--- config.mk ---
export PLATFORM = asap7
export DESIGN_NAME = fpga_rst_seq_flat
export DESIGN_NICKNAME = d
export VERILOG_FILES = /design/src/rtl/fpga_rst_seq_if.sv /design/src/rtl/fpga_rst_seq.sv /design/src/flat_wrapper.sv
export SDC_FILE = /design/constraint.sdc
export NUM_CORES = 1
export LEC_CHECK = 0
export ABC_AREA = 1
export BUFFER_PORTS_ARGS = -buffer_cell BUFx2_ASAP7_75t_R
export CORE_AREA = 1.2 1.2 8.1 8.3
export CORNER = WC
export DETAILED_ROUTE_END_ITERATION = 6
export DIE_AREA = 0 0 9.3 9.5
export SLEW_MARGIN = 20
export SYNTH_ARGS = -nofsm -noshare
export SYNTH_HDL_FRONTEND = slang
export SYNTH_SLANG_ARGS = --single-unit
--- constraint.sdc ---
# times in ps, capacitances in fF
create_clock -name clk_i -period 631 [get_ports clk_i]
set_input_delay 126.2 -clock clk_i [delete_from_list [all_inputs] [get_ports clk_i]]
set_output_delay 126.2 -clock clk_i [all_outputs]
set_load 2 [all_outputs]
--- src/rtl/fpga_rst_seq_if.sv ---
// Reset sequencer board-side bundle: PLL lock and soft request in, reset lines and status out.
// Latency: none, this file only groups the wires.
// Backpressure: none; all signals are level-based.
interface fpga_rst_seq_if;
  logic       pll_locked_i;
  logic       soft_rst_req_i;
  logic       periph_rst_no;
  logic       soc_rst_no;
  logic [2:0] rst_state_o;
  logic       lock_lost_o;

  // Board/PLL side that drives lock and soft request and observes the resets
  modport master (
    output pll_locked_i,
    output soft_rst_req_i,
    input  periph_rst_no,
    input  soc_rst_no,
    input  rst_state_o,
    input  lock_lost_o
  );

  // Sequencer side
  modport slave (
    input  pll_locked_i,
    input  soft_rst_req_i,
    output periph_rst_no,
    output soc_rst_no,
    output rst_state_o,
    output lock_lost_o
  );
endinterface

--- src/rtl/fpga_rst_seq.sv ---
// Board reset sequencer: filters PLL lock, holds resets, then releases peripherals before the SoC.
// Latency: periph release SyncStages+LockFilterCycles+HoldCycles edges after release, SoC StaggerCycles later.
// Backpressure: none; lock loss forces both resets low, a soft request re-resets only the SoC.
module fpga_rst_seq #(
  parameter int LockFilterCycles = 1024,
  parameter int HoldCycles       = 256,
  parameter int StaggerCycles    = 16,
  parameter int SyncStages       = 2
) (
  input  logic          clk_i,
  input  logic          rst_ni,
  fpga_rst_seq_if.slave bus
);

  // Parameter legality is checked at elaboration so a bad build never reaches hardware
  if (LockFilterCycles < 1) begin : g_bad_lock_filter
    $error("LockFilterCycles must be >= 1");
  end
  if (HoldCycles < 1) begin : g_bad_hold
    $error("HoldCycles must be >= 1");
  end
  if (StaggerCycles < 1) begin : g_bad_stagger
    $error("StaggerCycles must be >= 1");
  end
  if (SyncStages < 2) begin : g_bad_sync
    $error("SyncStages must be >= 2");
  end

  localparam int MaxLh  = (LockFilterCycles > HoldCycles) ? LockFilterCycles : HoldCycles;
  localparam int MaxCyc = (MaxLh > StaggerCycles) ? MaxLh : StaggerCycles;
  localparam int CntW   = $clog2(MaxCyc) + 1;

  typedef logic [CntW-1:0] cnt_t;

  localparam cnt_t LockLast    = cnt_t'(LockFilterCycles - 1);
  localparam cnt_t HoldLast    = cnt_t'(HoldCycles - 1);
  localparam cnt_t StaggerLast = cnt_t'(StaggerCycles - 1);

  typedef enum logic [2:0] {
    WaitLock = 3'd0,
    Hold     = 3'd1,
    PeriphUp = 3'd2,
    Run      = 3'd3
  } state_e;

  logic [SyncStages-1:0] sync_q;
  logic                  lock_s;
  state_e                state_q, state_d;
  cnt_t                  cnt_q, cnt_d;
  logic                  lock_lost_q, lock_lost_d;
  logic                  periph_rst_nq, periph_rst_nd;
  logic                  soc_rst_nq, soc_rst_nd;

  // Bring the asynchronous PLL lock into the clock domain
  always_ff @(posedge clk_i or negedge rst_ni) begin
    if (!rst_ni) begin
      sync_q <= '0;
    end else begin
      sync_q <= {sync_q[SyncStages-2:0], bus.pll_locked_i};
    end
  end

  assign lock_s = sync_q[SyncStages-1];

  // Next-state, shared counter and output decode; counter clears on every transition
  always_comb begin
    state_d     = state_q;
    cnt_d       = cnt_q + cnt_t'(1);
    lock_lost_d = lock_lost_q;
    unique case (state_q)
      WaitLock: begin
        if (!lock_s) begin
          cnt_d = '0;
        end else if (cnt_q == LockLast) begin
          state_d = Hold;
          cnt_d   = '0;
        end
      end
      Hold: begin
        if (!lock_s) begin
          state_d = WaitLock;
          cnt_d   = '0;
        end else if (cnt_q == HoldLast) begin
          state_d = PeriphUp;
          cnt_d   = '0;
        end
      end
      PeriphUp: begin
        if (!lock_s) begin
          state_d = WaitLock;
          cnt_d   = '0;
        end else if (cnt_q == StaggerLast) begin
          state_d = Run;
          cnt_d   = '0;
        end
      end
      Run: begin
        // Lock loss outranks a simultaneous soft request
        if (!lock_s) begin
          state_d     = WaitLock;
          cnt_d       = '0;
          lock_lost_d = 1'b1;
        end else if (bus.soft_rst_req_i) begin
          state_d = PeriphUp;
          cnt_d   = '0;
        end else begin
          cnt_d = cnt_q;
        end
      end
      default: begin
        state_d = WaitLock;
        cnt_d   = '0;
      end
    endcase
    periph_rst_nd = (state_d == PeriphUp) || (state_d == Run);
    soc_rst_nd    = (state_d == Run);
  end

  // State, counter and registered reset outputs all update on the same edge
  always_ff @(posedge clk_i or negedge rst_ni) begin
    if (!rst_ni) begin
      state_q       <= WaitLock;
      cnt_q         <= '0;
      lock_lost_q   <= 1'b0;
      periph_rst_nq <= 1'b0;
      soc_rst_nq    <= 1'b0;
    end else begin
      state_q       <= state_d;
      cnt_q         <= cnt_d;
      lock_lost_q   <= lock_lost_d;
      periph_rst_nq <= periph_rst_nd;
      soc_rst_nq    <= soc_rst_nd;
    end
  end

  assign bus.periph_rst_no = periph_rst_nq;
  assign bus.soc_rst_no    = soc_rst_nq;
  assign bus.rst_state_o   = state_q;
  assign bus.lock_lost_o   = lock_lost_q;

endmodule

--- src/flat_wrapper.sv ---
// flat-port wrapper written by rule: the top's interface ports become plain ports
module fpga_rst_seq_flat 
#(
  parameter int LockFilterCycles = 1024,
  parameter int HoldCycles       = 256,
  parameter int StaggerCycles    = 16,
  parameter int SyncStages       = 2
)
  (clk_i, rst_ni, bus_pll_locked_i, bus_soft_rst_req_i, bus_periph_rst_no, bus_soc_rst_no, bus_rst_state_o, bus_lock_lost_o);
  fpga_rst_seq_if bus_i ();
  input  logic clk_i;
  input  logic rst_ni;
  input wire logic [$bits(bus_i.pll_locked_i)-1:0] bus_pll_locked_i;
  input wire logic [$bits(bus_i.soft_rst_req_i)-1:0] bus_soft_rst_req_i;
  output wire logic [$bits(bus_i.periph_rst_no)-1:0] bus_periph_rst_no;
  output wire logic [$bits(bus_i.soc_rst_no)-1:0] bus_soc_rst_no;
  output wire logic [$bits(bus_i.rst_state_o)-1:0] bus_rst_state_o;
  output wire logic [$bits(bus_i.lock_lost_o)-1:0] bus_lock_lost_o;
  assign bus_i.pll_locked_i = bus_pll_locked_i;
  assign bus_i.soft_rst_req_i = bus_soft_rst_req_i;
  assign bus_periph_rst_no = bus_i.periph_rst_no;
  assign bus_soc_rst_no = bus_i.soc_rst_no;
  assign bus_rst_state_o = bus_i.rst_state_o;
  assign bus_lock_lost_o = bus_i.lock_lost_o;
  fpga_rst_seq #(.LockFilterCycles(LockFilterCycles), .HoldCycles(HoldCycles), .StaggerCycles(StaggerCycles), .SyncStages(SyncStages)) u_core (.clk_i(clk_i), .rst_ni(rst_ni), .bus(bus_i));
endmodule
==> flow_metrics.tcl, run 1 <==
set metrics [dict create \
    status "complete, no violations" \
    grt_pass1_wl_um 437 \
    slew_viol_final 0 \
    ys_seq_area_share_pct 38.60 \
    track_usage_pct 3.794 \
    r2r_cells 5 \
    die-area_sq_um 88.35 \
    ys_async_sr_fraction_pct 100.0 \
    fin_crit_sh_pct 68.94 \
    area_growth_pct 16.77 \
    crit_family "simple AND/OR/NAND/NOR gates" \
    finish.instance_area_sq_um 19.49 \
    required_ps 667 \
    hp-class "input port to flip-flop" \
    skew_ps 6.328 \
    slowest_delay_ps 126 \
    cp_num_buf_inv 0 \
    yosysWarnings 1 \
    post-cts-setup-buffers 0 \
    tightest_slew_ps 172.6 \
    drt_first_pass_iters 3 \
    gp_congestion 0.5215 \
    io_pins 10 \
    crit_path_top_delay_cell "DFFASRHQNx1" \
    route.detailed.drc 0 \
    postCtsResizedCells 0 \
    clk-insertion-delay-late_ps 67 \
    synth_top_flop_cell "DFFASRHQNx1" \
    leakagePower_nw 187.8 \
    end_kind "flip-flop" \
    syn_area_sq_um 16.69 \
    hold_depth 1 \
    max-cap-violations 0 \
    cts_tree "built" \
    cts_max_path_buffers 2 \
    core_sq_um 46.29 \
    cp.depth 5 \
    cp-start-kind "flip-flop" \
    mostFrequentLayoutCells "DFFASRHQNx1, TIEHIx1, INVx1" \
    port_buffers 8 \
    nets 145 \
    dr_total_vias 961 \
    place_area_sq_um 19.07 \
    max_freq_ghz 2.299 \
    pwr_density_cell_mw_per_mm2 1878 \
    rsz0062_at_grt "no" \
    dp_hpwl_um 192.5 \
    drt_iter0_markers 11 \
    syn_inst 116 \
    wl_per_cell_um 1.311 \
    fillers 238 \
    crit_fanout 18 \
    routed_via_density 5.058 \
    grt_start_max_net_pins 19 \
    cp.arrival_ps 471 \
    diodes 0 \
    rows 25 \
    max-slew-margin-rel_pct 46.07 \
    postCtsHoldBufs 0 \
    die_h_um 9.500 \
    path_class "flip-flop to flip-flop" \
    cp_cell_sequence "NOR2x1 > NAND3x2 > NAND2x1 > XNOR2x2 > AOI21x1" \
    detail_route.wirelength_um 249 \
    totalNegativeSetupSlack_ps 0 \
    peakVddDrop_mv 0.6024 \
    min_period_ps 435.0 \
    cts_made_buffers 3 \
    cts.reportedPaths.clkPinSlew_ps 51 \
    yosys_register_bits 17 \
    clk_root_buffer_cell "BUFx2" \
    clock_sinks 17 \
    cts_max_level 1 \
    syn_area_per_cell_sq_um 0.1439 \
    setup_viol 0 \
    start_util_pct 36.06 \
    finalHoldViolations 0 \
    grt.overflow.total 0 \
    die_w_um 9.300 \
    synth_cell_types 23 \
    antenna_left 0 \
    drive_gt1_share_pct 26.43 \
    grt_pass1_vias 978 \
]
[cells by family after synthesis]
group	synth area share [%]
xor gates and xnor gates	5.764
and+or+nand+nor	31.53
other	0.5240
buffers and inverters	6.900
DFF	38.60
AOI/OAI and AO/OA	16.68
[path summary, 6_finish.rpt]
path,from,endpoint,slack (ps)
min reg2reg,u_core.sync_q[0],u_core.sync_q[1],67
max in group asynchronous,rst_ni,u_core.cnt_q[6],534
max reg2reg,u_core.bus.rst_state_o[1],u_core.cnt_q[6],196
min in group asynchronous,rst_ni,u_core.cnt_q[5],64
min,bus_pll_locked_i,u_core.sync_q[0],50
max,u_core.bus.rst_state_o[1],u_core.cnt_q[6],196
[synthesized netlist by cell type (3+ instances only)]
library cell  count  area, sq um
NAND2x1          11       0.9623
OAI21x1          11        1.283
NOR2x1           12        1.050
INVx1            14       0.6124
NAND3x1           3       0.4811
NOR2x2            6       0.8748
DFFASRHQNx1      17        6.444
OR2x2             4       0.3499
AOI21x1          11        1.283
XNOR2x2           3       0.4811
INVx2             3       0.1750
BUFx2             3       0.2187
XOR2x2            3       0.4811
[routing by layer]
| layer | GRT usage [%] | up-vias | wire, um |
|---|---|---|---|
| M7 | 0 | - | 0 |
| M6 | 0 | 0 | 0 |
| M4 | 1.553 | 10 | 9 |
| M2 | 8.409 | 541 | 106 |
| M3 | 7.767 | 24 | 127 |
| M1 | - | 386 | - |
| M5 | 0.5822 | 0 | 6 |
[through the flow]
| stage | hold slack, ps | power (W) | instances | setup WS [ps] | util (%) |
|---|---|---|---|---|---|
| floorplan | 67.23 | 0.00001885 | 132 | 253.5 | - |
| global placement | 68.35 | 0.00001963 | 186 | 209.5 | 41.20 |
| detailed placement | 69.22 | 0.00001973 | 186 | 206.0 | 41.20 |
| CTS | 48.72 | 0.00003701 | 190 | 197.3 | 42.11 |
| global route | 46.43 | 0.00003790 | 190 | 178.6 | 42.11 |
| finish | 50.44 | 0.00003661 | 190 | 196.0 | 42.11 |
[where the power goes]
group | internal [W] | switching (W) | total (W)
sequential | 0.0000152 | 0.000000585 | 0.0000158
clock | 0.00000902 | 0.00000836 | 0.0000174
combinational | 0.000000889 | 0.00000236 | 0.00000340
total | 0.0000251 | 0.0000113 | 0.0000366
[registers in the layout, indices dropped and copies added (netlist names)]
| name | cells |
|---|---|
| u_core.bus.soc_rst_no | 1 |
| u_core.bus.lock_lost_o | 1 |
| u_core.sync_q | 2 |
| u_core.cnt_q | 11 |
| u_core.bus.rst_state_o | 2 |
[final cells by class]
cell class                      instances  area [sq um]  share of cell area [%]
Multi-Input combinational cell         76         9.010                   46.22
Sequential cell                        17         6.444                   33.06
Tap cell                               50         1.458                   7.479
Inverter                               17        0.7873                   4.039
Tie cell                               18        0.7873                   4.039
Timing Repair Buffer                    8        0.5832                   2.992
Clock buffer                            4        0.4228                   2.169
Power figures use the tool's default switching activity.
==> run 2: changes to the inputs <==
- ABC_AREA: 1 -> 0
- CORE_AREA: 1.2 1.2 8.1 8.3 -> 1.2 1.2 7.8 8
- DIE_AREA: 0 0 9.3 9.5 -> 0 0 9 9.2
- clock period: 631 -> 360 ps (I/O delays scaled with it)
==> run 2 against run 1 <==
Compared with the run above:
- the flow now finishes with violations (negative setup slack)
- maximum frequency rose by 9.2%
- sequential power is 72% higher
- final area grew 4.0%
- critical endpoint is now u_core.cnt_q[9]
- largest power group is now sequential cells
==> flow_metrics.tcl, run 2 <==
set metrics [dict create \
    power.total_w 0.00005747 \
    m4WireLength_um 25 \
    max-slew-margin-rel_pct 63.94 \
    required_ps 422 \
    dp.cells 194 \
    cp_cell_sequence "OR4x2 > OR5x1 > AO32x2 > OA211x2" \
    cts_made_buffers 3 \
    wl_per_cell_um 1.485 \
    synth_top_flop_cell "DFFASRHQNx1" \
    start_util_pct 36.81 \
    antenna_left 0 \
    grt_pass1_vias 1074 \
    end_kind "flip-flop" \
    grt_pass1_wl_um 507 \
    crit_path_top_delay_cell "DFFASRHQNx1" \
    power_switching_w 0.00001853 \
    layoutNonFillerInstCount 206 \
    drt_iter0_markers 23 \
    die-area_sq_um 82.80 \
    layout_commonest_cell "BUFx2" \
    drive_gt1_share_pct 46.20 \
    drt_first_pass_iters 3 \
    gp_congestion 0.5132 \
    core_sq_um 42.34 \
    cp.arrival_ps 460 \
    rsz0062_at_grt "yes" \
    track_usage_pct 4.805 \
    clk-insertion-delay-late_ps 66 \
    max_freq_ghz 2.510 \
    port_buffers 8 \
    syn_area_per_cell_sq_um 0.1430 \
    regArea_sq_um 6.444 \
    yosysMostFrequentCell "DFFASRHQNx1" \
    totalNegativeSetupSlack_ps -381.9 \
    regMostFlops "u_core.cnt_q" \
    cts.reportedPaths.clkPinSlew_ps 47 \
    synth_top_area_share_pct 41.35 \
    grt.overflow.total 0 \
    cts_max_path_buffers 2 \
    cts_tree "built" \
    violations "negative setup slack" \
    ys_seq_area_share_pct 41.35 \
    area_growth_pct 30.12 \
    reg2reg_setup_slack_ps -38 \
    utilization_pct 47.90 \
    largest_reg_flops 11 \
    finish.instance_area_sq_um 20.28 \
    r2r_cells 4 \
    r2r_start "u_core.cnt_q[1]" \
    ys_async_sr_fraction_pct 100.0 \
    yosys_register_bits 17 \
    setup_viol 13 \
    clkPwrFrac_pct 39.1 \
    synth_area_leaders "DFFASRHQNx1, BUFx6f, OA21x2, XNOR2x2, AO21x1" \
    cp-start-kind "flip-flop" \
    clock_sinks 17 \
    p_sw_share_pct 32.24 \
    fin_crit_sh_pct 110.7 \
    yosysWarnings 1 \
    cp.depth 4 \
    cp_num_buf_inv 0 \
    tightest_slew_ps 115.4 \
    route.detailed.drc 0 \
    synth_common_cells "DFFASRHQNx1, INVx1, AO21x1, OA21x2, BUFx6f" \
    slowest_delay_ps 102 \
    path_class "flip-flop to flip-flop" \
    synth_cell_types 30 \
    pwr_density_cell_mw_per_mm2 2834 \
    routed_via_density 5.767 \
    finalHoldViolations 0 \
    crit_family "simple AND/OR/NAND/NOR gates" \
    finalWorstSetupSlack_ps -38.35 \
    crit_fanout 5 \
    clk_root_buffer_cell "BUFx2" \
    r2r_end "u_core.cnt_q[9]" \
    multi_input_area_sq_um 7.305 \
    dp_hpwl_um 218.5 \
    synth_top_area_cell "DFFASRHQNx1" \
    peakVddDrop_mv 0.9291 \
    p_seq_share_pct 47.2 \
    place_area_sq_um 18.87 \
    status "finished with violations" \
    die_w_um 9 \
    m3_wirelength_um 149 \
    cts_max_level 1 \
    dr.max_layer_used "M5" \
    wl_m2_um 124 \
    dr_total_vias 1188 \
    leakagePower_nw 253.4 \
    diodes 0 \
    io_pins 10 \
    p_comb_share_pct 13.7 \
    nets 163 \
    grt_start_max_net_pins 18 \
    endpoint "u_core.cnt_q[9]" \
    fillers 225 \
    power.internal_w 0.00003869 \
    hp-class "input port to async pin" \
    min_period_ps 398.3 \
    max-cap-violations 0 \
    syn_area_sq_um 15.59 \
    critPathLaunch "u_core.cnt_q[1]" \
    skew_ps 5.942 \
    rows 24 \
    die_h_um 9.200 \
    syn_inst 109 \
    slew_viol_final 0 \
    mostFrequentLayoutCells "BUFx2, DFFASRHQNx1, TIEHIx1" \
    detail_route.wirelength_um 306 \
]
==> run 2: how the worst min path moves through the flow <==
stage	startpoint	end	slack [ps]	cells after the start
2_1_floorplan	rst_ni	u_core.bus.lock_lost_o	44	0
3_3_place_gp	u_core.sync_q[0]	u_core.sync_q[1]	67	1
3_5_place_dp	u_core.sync_q[0]	u_core.sync_q[1]	69	1
4_1_cts	rst_ni	u_core.bus.soc_rst_no	10	1
5_1_grt	rst_ni	u_core.cnt_q[8]	7	1
6_report	rst_ni	u_core.bus.rst_state_o[0]	10	1
==> run 2: kinds of logic (layout without fill, tap and decap cells) <==
logic type	after synthesis	after routing	synth area share, %
XOR/XNOR	5	5	5.145
buffers and inverters	26	57	12.82
AO/OA/AOI/OAI	30	32	21.33
other	2	18	0.5613
flip-flops	17	17	41.35
AND/OR/NAND/NOR	29	29	18.80
==> run 2: power groups by stage <==
stage          clock network, W  registers [W]   logic [W]
6_report              0.0000225      0.0000271  0.00000786
5_1_grt               0.0000250      0.0000271  0.00000836
4_1_cts               0.0000232      0.0000271  0.00000759
3_5_place_dp                  0      0.0000280  0.00000719
3_3_place_gp                  0      0.0000280  0.00000710
2_1_floorplan                 0      0.0000284  0.00000485
==> run 2: worst register-to-register path, stage delays in order (launching register included) <==
cell	delay (ps)
DFFASRHQNx1	102
OR4x2	85
OR5x1	80
AO32x2	73
OA211x2	54
==> run 2: per-stage QoR <==
stage,worst slack [ps],hold slack [ps]
2_1_floorplan,-94.93,43.75
3_3_place_gp,-40.94,67.22
3_5_place_dp,-42.64,69.00
4_1_cts,-34.46,9.927
5_1_grt,-42.17,7.479
6_report,-38.35,10.07
==> run 2: final cells by class <==
type	instances	share of cell area (%)
sequential	17	31.78
tap	48	6.902
tie	18	3.882
clock buffer	4	1.438
inverter	15	3.307
multi-input combinational	66	36.02
timing repair buffer	38	16.68
==> run 2: timing repair <==
| item | 4_1_cts | 5_1_grt |
|---|---|---|
| endpoints found under the hold margin | 1 | 0 |
| setup buffers | 4 | 1 |
| gates resized for setup | 9 | 8 |
| pin swaps | 11 | 5 |
| cloned | 2 | 0 |
| endpoints found under the setup margin | 17 | 17 |
| hold buffers | 1 | 0 |
==> run 2: routing by layer <==
metal / global-route usage [%] / up-vias
M5: 1.004 / 0
M7: 0 / -
M6: 0 / 0
M2: 11.32 / 666
M1: - / 454
M4: 1.570 / 10
M3: 9.418 / 58
==> run 3: changes to the inputs <==
- PLACE_DENSITY_LB_ADDON: default -> 0.08
==> run 3 against run 2 <==
Compared with the run above:
- the flow still finishes with violations (negative setup slack)
- power shrank 1.1%
- largest cell class unchanged
- clock power shrank 2%
- via count shrank 2.6%
- critical endpoint unchanged
- highest routed layer unchanged
- combinational power shrank 2.8%
- global-route usage is essentially flat
- non-clock buffer count grew 4
- die area is the same
- first-iteration DRC count shrank 17%
- critical path depth grew 1
- clock skew shrank 0.78 ps
- maximum frequency grew 0.68%
- largest power group unchanged
- sequential share of layout area shrank 0.20 points
==> flow_metrics.tcl, run 3 (synthesis results as in run 2) <==
set metrics [dict create \
    status "finished with violations" \
    violations "negative setup slack" \
    dr_total_vias 1157 \
    grt_pass1_vias 1133 \
    end_kind "flip-flop" \
    drt_iter0_markers 19 \
    max-slew-margin-rel_pct 62.59 \
    peakVddDrop_mv 0.8651 \
    die_h_um 9.200 \
    gp_congestion 0.5051 \
    finish.instance_area_sq_um 20.41 \
    max_freq_ghz 2.528 \
    routed_via_density 5.510 \
    regMostFlops "u_core.cnt_q" \
    drive_gt1_share_pct 48.15 \
    place_area_sq_um 19.04 \
    max-cap-violations 0 \
    min_period_ps 395.6 \
    hp-class "input port to async pin" \
    path_class "flip-flop to flip-flop" \
    cts.reportedPaths.clkPinSlew_ps 45 \
    whs_ps 13.42 \
    crit_fanout 5 \
    dp_hpwl_um 223 \
    rows 24 \
    mostFrequentLayoutCells "BUFx2, DFFASRHQNx1, TIEHIx1" \
    pwr_density_cell_mw_per_mm2 2784 \
    fillers 246 \
    required_ps 421 \
    detail_route.wirelength_um 311 \
    cp.arrival_ps 456 \
    cts_max_path_buffers 2 \
    clk-insertion-delay-late_ps 65 \
    io_pins 10 \
    clk_root_buffer_cell "BUFx2" \
    rsz0062_at_grt "yes" \
    start_util_pct 36.81 \
    die_w_um 9 \
    wl_per_cell_um 1.481 \
    area_growth_pct 30.96 \
    tightest_slew_ps 119.7 \
    die-area_sq_um 82.80 \
    antenna_left 0 \
    grt_pass1_wl_um 506 \
    grt_start_max_net_pins 18 \
    track_usage_pct 4.797 \
    totalNegativeSetupSlack_ps -379.0 \
    clock_sinks 17 \
    place_ws_ps -48.51 \
    route.detailed.drc 0 \
    cp-start-kind "flip-flop" \
    largest_reg_flops 11 \
    finalWorstSetupSlack_ps -35.64 \
    drt_first_pass_iters 2 \
    layout_commonest_cell "BUFx2" \
    leakagePower_nw 251.8 \
    nets 167 \
    fin_crit_sh_pct 109.9 \
    skew_ps 5.166 \
    cts_max_level 1 \
    grt.overflow.total 0 \
    setup_viol 14 \
    diodes 0 \
    finalHoldViolations 0 \
    cts_made_buffers 3 \
    core_sq_um 42.34 \
    cts_tree "built" \
    slew_viol_final 0 \
    port_buffers 8 \
]
run 3: changes by cell type in the layout (fill, tap and decap cells not counted):
cell and change:
BUFx3 +3, INVx1 -1, BUFx6f -3, INVx2 +1, BUFx2 +4
run 3: where the power goes:
part,total [W],internal (W),leakage (nW),switching [W]
clock network,0.0000220,0.00000880,3.77,0.0000132
registers,0.0000271,0.0000267,32.7,0.000000422
logic,0.00000764,0.00000308,215,0.00000435
run 3: critical path, cell delays in order, from the launching register on:
cell	delay (ps)
DFFASRHQNx1	101
OR4x2	84
BUFx6f	35
OR3x1	51
OA211x2	65
OA211x2	54
run 3: routing by layer:
layer / part of all wire (%) / wire length (um) / track usage [%] / vias up
M7: 0 / 0 / 0 / -
M6: 0 / 0 / 0 / 0
M5: 0.96 / 3 / 1.255 / 0
M4: 6.4 / 20 / 1.165 / 5
M3: 50 / 157 / 9.640 / 40
M2: 41 / 129 / 11.14 / 650
M1: - / - / - / 462
run 3: layout make-up:
cell class / instances / area, sq um / area share (%)
Multi-Input combinational cell: 66 / 7.305 / 35.79
Inverter: 15 / 0.6853 / 3.357
Tap cell: 48 / 1.400 / 6.857
Sequential cell: 17 / 6.444 / 31.57
Tie cell: 18 / 0.7873 / 3.857
Timing Repair Buffer: 42 / 3.499 / 17.14
Clock buffer: 4 / 0.2916 / 1.429
run 3: final timing paths:
check / start / end / slack, ps / cells after the start
setup / recovery: u_core.cnt_q[3] / u_core.cnt_q[9] / -36 / 5
hold / removal: rst_ni / u_core.sync_q[1] / 13 / 1
hold reg to reg: u_core.sync_q[0] / u_core.sync_q[1] / 69 / 1
min in group clk_i: bus_pll_locked_i / u_core.sync_q[0] / 27 / 2
max in group asynchronous: rst_ni / u_core.cnt_q[7] / 314 / 1
setup reg to reg: u_core.cnt_q[3] / u_core.cnt_q[9] / -36 / 5
run 3: repair_timing:
item | 4_1_cts | 5_1_grt
setup buffers | 3 | 4
cloned | 2 | 0
resized for setup | 5 | 5
pin swaps | 9 | 4
hold buffers | 1 | 0
endpoints found under the hold margin | 1 | 0
setup endpoints to repair | 17 | 17
run 3: through the flow:
| step | std cells | utilization (%) | total power [W] |
|---|---|---|---|
| floorplan | 125 | - | 0.00003323 |
| global placement | 196 | 44.97 | 0.00003519 |
| detailed placement | 196 | 44.97 | 0.00003519 |
| CTS | 206 | 47.21 | 0.00005768 |
| global route | 210 | 48.21 | 0.00005953 |
| finish | 210 | 48.21 | 0.00005682 |
